[config.mk]
export PLATFORM = asap7
export DESIGN_NAME = bpf_cycle_seq
export DESIGN_NICKNAME = d
export VERILOG_FILES = /design/src/rtl/bpf_cycle_seq.sv
export SDC_FILE = /design/constraint.sdc
export NUM_CORES = 1
export LEC_CHECK = 0
export BUFFER_PORTS_ARGS = -buffer_cell BUFx2_ASAP7_75t_R
export CAP_MARGIN = 40
export CORE_MARGIN = 1.2
export CORE_UTILIZATION = 50
export CORNER = BC
export DETAILED_ROUTE_END_ITERATION = 7
export PLACE_DENSITY = 0.82
export SYNTH_ARGS = -nofsm -noshare
export SYNTH_HDL_FRONTEND = slang
export SYNTH_SLANG_ARGS = --single-unit
[constraint.sdc]
# times in ps, capacitances in fF
create_clock -name clk -period 473 [get_ports clk]
set_input_delay 47.3 -clock clk [delete_from_list [all_inputs] [get_ports clk]]
set_output_delay 47.3 -clock clk [all_outputs]
set_load 0.5 [all_outputs]
[src/rtl/bpf_cycle_seq.sv]
// BPF instruction-cycle sequencer: FETCH/DECODE/EXEC/WB phase strobes,
// run/halt/step control, fetch-wait timeout and retired-instruction count.
module bpf_cycle_seq #(
  parameter int ICNT_W   = 32,
  parameter int WAIT_MAX = 15
) (
  input  logic              clk,
  input  logic              rst,
  input  logic              start,
  input  logic              halt_req,
  input  logic              step_mode,
  input  logic              step_go,
  input  logic              mem_ack,
  input  logic              exec_busy,
  input  logic              exit_insn,
  output logic              mem_req,
  output logic              ph_fetch,
  output logic              ph_decode,
  output logic              ph_exec,
  output logic              ph_wb,
  output logic              running,
  output logic              halted,
  output logic              timeout_err,
  output logic [ICNT_W-1:0] insn_cnt
);

  typedef enum logic [2:0] {
    S_IDLE,
    S_FETCH,
    S_DECODE,
    S_EXEC,
    S_WB,
    S_PAUSE,
    S_HALT,
    S_ERR
  } state_t;

  localparam logic [7:0] WLIM = 8'(WAIT_MAX);

  state_t            state;
  state_t            state_nx;
  logic [7:0]        wcnt;
  logic [7:0]        wcnt_nx;
  logic              hlatch;
  logic              hlatch_nx;
  logic [ICNT_W-1:0] cnt_nx;
  logic              run_st;

  assign run_st = (state == S_FETCH) || (state == S_DECODE) ||
                  (state == S_EXEC)  || (state == S_WB) ||
                  (state == S_PAUSE);

  always_ff @(posedge clk or negedge rst) begin
    if (!rst) begin
      state    <= S_IDLE;
      wcnt     <= '0;
      hlatch   <= 1'b0;
      insn_cnt <= '0;
    end else begin
      state    <= state_nx;
      wcnt     <= wcnt_nx;
      hlatch   <= hlatch_nx;
      insn_cnt <= cnt_nx;
    end
  end

  always_comb begin
    state_nx  = state;
    wcnt_nx   = '0;
    hlatch_nx = hlatch;
    cnt_nx    = insn_cnt;
    unique case (state)
      S_IDLE, S_HALT, S_ERR: begin
        if (start) begin
          state_nx = S_FETCH;
          cnt_nx   = '0;
        end
      end
      S_FETCH: begin
        if (mem_ack) begin
          state_nx = S_DECODE;
        end else begin
          wcnt_nx = wcnt + 8'd1;
          if (wcnt_nx == WLIM) state_nx = S_ERR;
        end
      end
      S_DECODE: state_nx = S_EXEC;
      S_EXEC: begin
        if (!exec_busy) state_nx = S_WB;
      end
      S_WB: begin
        cnt_nx = insn_cnt + 1'b1;
        if (exit_insn || hlatch || halt_req) state_nx = S_HALT;
        else if (step_mode)                  state_nx = S_PAUSE;
        else                                 state_nx = S_FETCH;
      end
      S_PAUSE: begin
        if (halt_req)                   state_nx = S_HALT;
        else if (step_go || !step_mode) state_nx = S_FETCH;
      end
    endcase
    if (run_st && halt_req) hlatch_nx = 1'b1;
    // the pending stop is consumed by whichever path enters HALT
    if (state_nx == S_HALT) hlatch_nx = 1'b0;
  end

  assign mem_req     = (state == S_FETCH);
  assign ph_fetch    = (state == S_FETCH);
  assign ph_decode   = (state == S_DECODE);
  assign ph_exec     = (state == S_EXEC);
  assign ph_wb       = (state == S_WB);
  assign running     = run_st;
  assign halted      = (state == S_HALT);
  assign timeout_err = (state == S_ERR);

endmodule

==> run summary, run 1 <==
Status -> finished clean
Period utilization -> 0.6265
Synthesis Warnings -> 1
Setup_tns -> 0 ps
I/O Buffers -> 48
Clk pin slew, worst setup/hold paths -> 28 ps
Slew Limit Fails -> 0
Prevailing post-synth register cell -> DFFASRHQNx1
Final Hold Fails -> 0
Vias in the first global route -> 3013
DRT antenna net count -> 0
Congestion Overflow GR -> 0
Worst slew pin tran -> 154.6 ps
Area after DPL -> 46.39 um^2
RSZ-0062 raised after global routing -> no
Largest area contributor in the netlist -> DFFASRHQNx1
Top-count cell post-synth -> INVx1
Finished layout cell area -> 47.40 um^2
Hold-fix buffers, CTS -> 0
Rel. slew slack -> 0.5168
Post-CTS Repair Setup Buffers -> 0
Lkg Pwr -> 22.24 nW
Clock Sinks -> 44
Final min period -> 296.3 ps
TritonCTS buffer count -> 5
Top cells by area, synth -> DFFASRHQNx1 (41%), AND3x1 (5.6%), INVx1 (5.6%)
Fraction of registers with async set/reset -> 1.000
Longest Clk Path Bufs -> 2
Rows -> 32
Detailed Route WL -> 822 um
Post-detail-place hpwl -> 590.6 um
DR WL M4 -> 93 um
Die area -> 130.1 um^2
M3 WL -> 418 um
Initial Util -> 0.5267
Io pins -> 49
Crit path launch type -> flip-flop
Type of the worst setup path -> flip-flop to output pin
Worst Skew -> 3.685 ps
Setup violations, final -> 0
Maximum vdd drop -> 2.589 mV
Sequential cell area fraction in the yosys report -> 0.4114
M2 wire length -> 278 um
Yosys cell types -> 33
Post-Synthesis Cells -> 304
Max-cap violation count -> 0
CTS tree -> built
HP Class -> input port to flip-flop
Req. time, crit path -> 426 ps
Clock root buffer master -> BUFx2
Pwr/cell area -> 8579 nW/um^2
Share of layout cells above drive strength 1 -> 0.2591
Nets -> 394
H-tree depth -> 2
Post-synth top area share -> 0.4114
Die Y -> 11.41 um
Chip Width -> 11.41 um
GP Congestion -> 0.5777
Wire per inst -> 1.827 um
Hold Worst Slack -> 22.19 ps
DR DRC count -> 0
P&R area growth vs syn -> 16.90%
Top sig layer -> M5
WP data arrival -> 249 ps
Clock Latency Late Sink -> 41 ps
Largest net degree at the start of global routing -> 45
Max Freq -> 3.375 GHz
Iter 0 DRT Violations -> 75
Vias/cell -> 7.211
Vias -> 3245
Cell Area, Synth -> 40.55 um^2
Yosys reg bits -> 44
Syn Area/Cell -> 0.1334 um^2
Setup crit end kind -> output pin
Core Region -> 76.98 um^2
Worst-path maximum fanout -> 25
Post-synth top cells -> INVx1 (52), DFFASRHQNx1 (44), AND3x1 (26), OR3x1 (26), OR4x1 (18)
Global-route wire length before repair -> 1375 um
Post-CTS resize count -> 0
Pwr Total -> 0.4066 mW
TritonRoute pass-1 iters -> 4
Diode count -> 0
Total track usage -> 0.07667
-- cell type report --
type / count / area (um^2)
fill: 422 / 29.58
multi-input combinational: 189 / 20.06
sequential: 44 / 16.68
timing repair buffer: 49 / 3.587
inverter: 52 / 2.274
tie: 44 / 1.925
tap: 64 / 1.866
clock buffer: 8 / 1.006
-- metrics by stage --
stage,util,worst slack (ps),std cells
after global placement,0.6027,190.9,442
after CTS,0.6157,180.2,450
final,0.6157,176.7,450
after global routing,0.6157,169.2,450
after floorplan,-,245.8,347
after detailed placement,0.6027,187.4,442
-- metal layers --
metal  global-route usage  vias to the layer above
M7                      0                        -
M1                      -                     1190
M6                      0                        0
M4                0.02421                       42
M3                 0.1581                      241
M5                0.02440                        0
M2                 0.1661                     1772
-- cell usage in the layout (no fill, tap or decap), types with 9 or more instances in the layout --
cell	netlist	layout
NOR2x1	11	11
TIEHIx1	1	44
OR4x1	18	18
OR3x1	26	26
DFFASRHQNx1	44	44
BUFx2	14	53
AND3x1	26	26
AO21x1	13	13
OA21x2	10	10
AND2x2	9	9
OR5x1	9	9
INVx1	52	52
AOI21x1	9	9
-- kinds of logic (layout without fill, tap and decap cells) --
| logic type | Yosys count | in the layout | share of synthesized area |
|---|---|---|---|
| buffers and inverters | 70 | 109 | 0.09277 |
| AND/OR/NAND/NOR | 124 | 124 | 0.2884 |
| flip-flops | 44 | 44 | 0.4114 |
| XOR/XNOR | 1 | 1 | 0.003955 |
| AO/OA/AOI/OAI | 64 | 64 | 0.2024 |
| other | 1 | 44 | 0.001079 |
-- path summary, 6_finish.rpt --
| path | endpoint | depth (start not counted) | slack (ps) | startpoint |
|---|---|---|---|---|
| worst max-delay path | ph_wb | 3 | 177 | state[2] |
| worst min-delay path | state[2] | 3 | 22 | mem_ack |
| worst max register to register | insn_cnt[2] | 6 | 179 | state[0] |
| worst min register to register | insn_cnt[10] | 1 | 46 | insn_cnt[10] |
| max in group asynchronous | insn_cnt[22] | 1 | 412 | rst |
| min in group asynchronous | wcnt[5] | 1 | 26 | rst |
-- worst max-delay path, stage by stage (launching register included) --
cell and delay (ps):
DFFASRHQNx1 63, INVx1 29, AND3x1 81, BUFx2 30
-- state kept, by name, indices dropped and copies added, names as in the netlist --
name      count
state         3
wcnt          8
insn_cnt     32
hlatch        1
-- power breakdown --
part	internal, mW	total [mW]	switching [mW]	leakage (nW)
combinational	0.0663	0.186	0.120	16.9
sequential	0.100	0.121	0.0212	4.46
clock	0.0526	0.0993	0.0468	0.826
No activity file was read; power rests on OpenSTA's default activity.
==> run 2: changes to the inputs <==
--- a/config.mk
+++ b/config.mk
@@ -11,7 +11,7 @@
 export CORE_UTILIZATION = 50
 export CORNER = BC
 export DETAILED_ROUTE_END_ITERATION = 7
-export PLACE_DENSITY = 0.82
+export PLACE_DENSITY = 0.85
 export SYNTH_ARGS = -nofsm -noshare
 export SYNTH_HDL_FRONTEND = slang
 export SYNTH_SLANG_ARGS = --single-unit
==> constraint.sdc (replaced) <==
# times in ps, capacitances in fF
create_clock -name clk -period 270 [get_ports clk]
set_input_delay 27 -clock clk [delete_from_list [all_inputs] [get_ports clk]]
set_output_delay 27 -clock clk [all_outputs]
set_load 0.5 [all_outputs]
==> run summary, run 2 (synthesis gave the netlist of run 1 again) <==
HP Class -> input port to async pin
Vias/cell -> 7.013
Period utilization -> 0.9592
Crit-path max cell delay -> 56 ps
Diode count -> 0
Clock Latency Late Sink -> 40 ps
Largest regs -> insn_cnt x32, wcnt x8, state x3
Worst slew pin tran -> 148.9 ps
Cell family with most CP delay -> simple AND/OR/NAND/NOR gates
RSZ-0062 raised after global routing -> no
Req. time, crit path -> 298 ps
Die Y -> 11.41 um
Rel. slew slack -> 0.5347
Rows -> 32
Worst Skew -> 4.517 ps
Largest net degree at the start of global routing -> 45
Status -> finished clean
Pwr/cell area -> 13830 nW/um^2
CTS tree -> built
Io pins -> 49
Setup violations, final -> 0
WP data arrival -> 287 ps
Maximum vdd drop -> 4.965 mV
Initial Util -> 0.5267
Worst-path maximum fanout -> 12
Detailed Route WL -> 825 um
CP cell instances -> OR4x1 > OR5x1 > NOR2x1 > BUFx3 > AO31x2 > AND3x1
Final min period -> 259.0 ps
GP Congestion -> 0.5802
Longest Clk Path Bufs -> 2
Post-CTS resize count -> 0
Congestion Overflow GR -> 0
Vias -> 3226
I/O Buffers -> 48
H-tree depth -> 2
Core Region -> 76.98 um^2
Commonest non-fill, non-tap cells in the layout -> BUFx2 (54), INVx1 (52), DFFASRHQNx1 (44), TIEHIx1 (44)
Max reg flops -> 32
Clock Sinks -> 44
P&R area growth vs syn -> 18.16%
Crit path launch type -> flip-flop
Critical Path Slowest Stage Cell -> DFFASRHQNx1
Clock root buffer master -> BUFx2
Pwr Total -> 0.6628 mW
Wire per inst -> 1.793 um
Lkg Pwr -> 23.07 nW
Final Hold Fails -> 0
Nets -> 405
Biggest register -> insn_cnt
Setup crit end kind -> flip-flop
DR DRC count -> 0
Setup_tns -> 0 ps
Global-route wire length before repair -> 1353 um
Post-detail-place hpwl -> 607.4 um
Post-CTS Repair Setup Buffers -> 0
Clk pin slew, worst setup/hold paths -> 30 ps
Most common cell after layout, fill and taps aside -> BUFx2
DRT antenna net count -> 0
Vias in the first global route -> 2974
Chip Width -> 11.41 um
TritonRoute pass-1 iters -> 4
Total track usage -> 0.07480
Type of the worst setup path -> flip-flop to flip-flop
Slew Limit Fails -> 0
Max-cap violation count -> 0
Iter 0 DRT Violations -> 133
Die area -> 130.1 um^2
Share of layout cells above drive strength 1 -> 0.2778
Worst path buffer plus inverter count -> 1
Max Freq -> 3.861 GHz
TritonCTS buffer count -> 5
-- run 2: report_power, final --
part           internal, mW  total, mW  switching [mW]  leakage [nW]
sequential            0.176      0.203          0.0278          4.46
clock                0.0296      0.110          0.0805         0.315
combinational         0.127      0.349           0.222          18.3
-- run 2: timing repair --
item,CTS,global route
setup endpoints to repair,0,0
hold buffers,1,0
hold endpoints to repair,1,0
-- run 2: worst register-to-register path, stage by stage (launching register included) --
cell,delay [ps]
DFFASRHQNx1,56
OR4x1,38
OR5x1,54
NOR2x1,42
BUFx3,24
AO31x2,15
AND3x1,17
-- run 2: per-stage QoR --
| stage | cells | hold slack [ps] | utilization | worst slack [ps] | area [um^2] |
|---|---|---|---|---|---|
| floorplan | 347 | 10.10 | - | 42.79 | 42.43 |
| global placement | 452 | 42.42 | 0.6148 | 21.03 | 47.33 |
| detailed placement | 452 | 44.51 | 0.6148 | 18.28 | 47.33 |
| CTS | 460 | 10.06 | 0.6223 | 13.70 | 47.91 |
| global route | 460 | 9.744 | 0.6223 | 4.020 | 47.91 |
| finish | 460 | 5.544 | 0.6223 | 11.00 | 47.91 |
-- run 2: area by class of cell --
class | instances | area [um^2]
flip-flops and latches | 44 | 16.68
fillers | 412 | 29.07
repair buffers | 60 | 4.593
clock inverters | 2 | 0.1458
clock buffers | 5 | 0.3645
tie cells | 44 | 1.925
well taps | 64 | 1.866
inverters | 52 | 2.274
multi-input cells | 189 | 20.06
-- run 2: metal layers --
metal  vias to the layer above  track usage  routed length [um]  part of all wire
M1                        1211            -                   -                 -
M2                        1758       0.1634                 294              0.36
M3                         226       0.1599                 421              0.51
M4                          31      0.01973                  82             0.099
M5                           0      0.01853                  26             0.032
M6                           0            0                   0                 0
M7                           -            0                   0                 0
-- run 2: worst paths after layout --
check,slack [ps],end,start,depth (start not counted)
min reg2reg,45,insn_cnt[10],insn_cnt[10],1
min,6,wcnt[0],rst,1
max reg2reg,11,insn_cnt[30],insn_cnt[4],6
max in group asynchronous,229,insn_cnt[20],rst,1
max,11,insn_cnt[30],insn_cnt[4],6
min in group clk,11,state[2],mem_ack,4
==> run 3: changes to the inputs <==
--- a/config.mk
+++ b/config.mk
@@ -11,7 +11,9 @@
 export CORE_UTILIZATION = 50
 export CORNER = BC
 export DETAILED_ROUTE_END_ITERATION = 7
-export PLACE_DENSITY = 0.85
+export PLACE_DENSITY = 0.82
+export RECOVER_POWER = 100
+export SKIP_LAST_GASP = 1
 export SYNTH_ARGS = -nofsm -noshare
 export SYNTH_HDL_FRONTEND = slang
 export SYNTH_SLANG_ARGS = --single-unit
==> constraint.sdc (replaced) <==
# times in ps, capacitances in fF
create_clock -name clk -period 280 [get_ports clk]
set_input_delay 28 -clock clk [delete_from_list [all_inputs] [get_ports clk]]
set_output_delay 28 -clock clk [all_outputs]
set_load 0.5 [all_outputs]
==> run summary, run 3 (synthesis gave the netlist of run 1 again) <==
GP Congestion -> 0.5864
CTS tree -> built
Clock Sinks -> 44
Reg-to-Reg End -> insn_cnt[21]
Post-CTS resize count -> 0
Pwr Total -> 0.6689 mW
Lkg Pwr -> 22.54 nW
M2 wire length -> 287 um
GR Util M2 -> 0.1664
Wire per inst -> 1.774 um
GRT M3 Usage -> 0.1498
Area after DPL -> 47.06 um^2
Largest regs -> insn_cnt x32, wcnt x8, state x3
Setup violations, final -> 0
Iter 0 DRT Violations -> 150
Commonest non-fill, non-tap cells in the layout -> BUFx2 (56), INVx1 (52), DFFASRHQNx1 (44), TIEHIx1 (44)
Worst hold stages -> 3
Req. time, crit path -> 307 ps
H-tree depth -> 2
Biggest register -> insn_cnt
Crit path launch type -> flip-flop
I/O Buffers -> 48
Worst slew pin tran -> 147.2 ps
Period utilization -> 0.9486
Clock root buffer master -> BUFx2
Max reg flops -> 32
Post-detail-place hpwl -> 599.5 um
TritonCTS buffer count -> 5
Most common cell after layout, fill and taps aside -> BUFx2
Maximum vdd drop -> 4.803 mV
R2R Path Start -> insn_cnt[0]
Detailed Route WL -> 809 um
Total track usage -> 0.07401
Die area -> 130.1 um^2
M3 WL -> 412 um
Clk pin slew, worst setup/hold paths -> 26 ps
Vias in the first global route -> 2940
Final Hold Fails -> 0
HP Class -> input port to flip-flop
WP data arrival -> 292 ps
Comb power frac -> 0.513
Share of layout cells above drive strength 1 -> 0.2679
TritonRoute pass-1 iters -> 3
Chip Width -> 11.41 um
Finished layout cell area -> 47.72 um^2
GR peak layer -> M2
Vias/cell -> 7.042
Setup crit end kind -> flip-flop
RSZ-0062 raised after global routing -> no
DR WL M4 -> 82 um
Die Y -> 11.41 um
Type of the worst setup path -> flip-flop to flip-flop
Worst Skew -> 4.355 ps
Hold Path End -> state[2]
Startpoint of the worst hold path -> mem_ack
NetSw -> 0.3154 mW
Global-route wire length before repair -> 1331 um
Switching share of power -> 0.4714
Rows -> 32
Worst-path maximum fanout -> 12
R2R depth -> 5
Initial Util -> 0.5267
Congestion Overflow GR -> 0
Io pins -> 49
M4 Use GR -> 0.02391
Int Pwr -> 0.3535 mW
Hold-fix buffers, CTS -> 0
R2R Setup Slk -> 14 ps
Slew Limit Fails -> 0
Part of the power in registers -> 0.293
Pwr/cell area -> 14020 nW/um^2
Largest net degree at the start of global routing -> 45
Max Freq -> 3.765 GHz
DRT antenna net count -> 0
Clock Latency Late Sink -> 40 ps
Status -> finished clean
DR DRC count -> 0
Diode count -> 0
Final min period -> 265.6 ps
Nets -> 401
P&R area growth vs syn -> 17.69%
Max-cap violation count -> 0
Vias -> 3211
Post-CTS Repair Setup Buffers -> 0
Setup_tns -> 0 ps
Clock power share -> 0.194
Longest Clk Path Bufs -> 2
Rel. slew slack -> 0.5401
Core Region -> 76.98 um^2
## run 3: cell type report
class,instances,area [um^2]
Timing Repair Buffer,56,4.214
Tie cell,44,1.925
Sequential cell,44,16.68
Tap cell,64,1.866
Multi-Input combinational cell,189,20.05
Inverter,52,2.274
Clock buffer,7,0.7144
Fill cell,442,29.26
## run 3: layer usage
metal  part of all wire  vias up
M1                    -     1203
M2                 0.35     1766
M3                 0.51      209
M4                 0.10       33
M5                0.033        0
M6                    0        0
M7                    0        -
## run 3: critical path, stage by stage (launching register included)
cell and delay (ps):
DFFASRHQNx1 52, OR4x1 46, OR5x1 55, NOR2x1 44, AND5x1 34, OA211x2 20
## run 3: per-stage QoR
stage / std cells / util / setup slack [ps] / hold WS (ps)
CTS: 456 / 0.6206 / 18.37 / 2.721
global route: 456 / 0.6199 / 8.189 / 1.801
detailed placement: 449 / 0.6114 / 24.21 / 43.80
global placement: 449 / 0.6114 / 27.96 / 43.56
finish: 456 / 0.6199 / 14.39 / 4.073
floorplan: 347 / - / 52.79 / 11.10
## run 3: worst max path at each step
stage / start / to
global placement: insn_cnt[0] / insn_cnt[21]
floorplan: insn_cnt[6] / insn_cnt[25]
detailed placement: insn_cnt[5] / insn_cnt[21]
CTS: insn_cnt[5] / insn_cnt[21]
global route: state[2] / ph_wb
finish: insn_cnt[0] / insn_cnt[21]
## run 3: power groups by stage
stage               clock [mW]  combinational, mW  sequential, mW
floorplan                    0              0.289           0.190
global placement             0              0.341           0.200
detailed placement           0              0.344           0.201
CTS                      0.130              0.345           0.196
global route             0.137              0.360           0.198
finish                   0.130              0.343           0.196
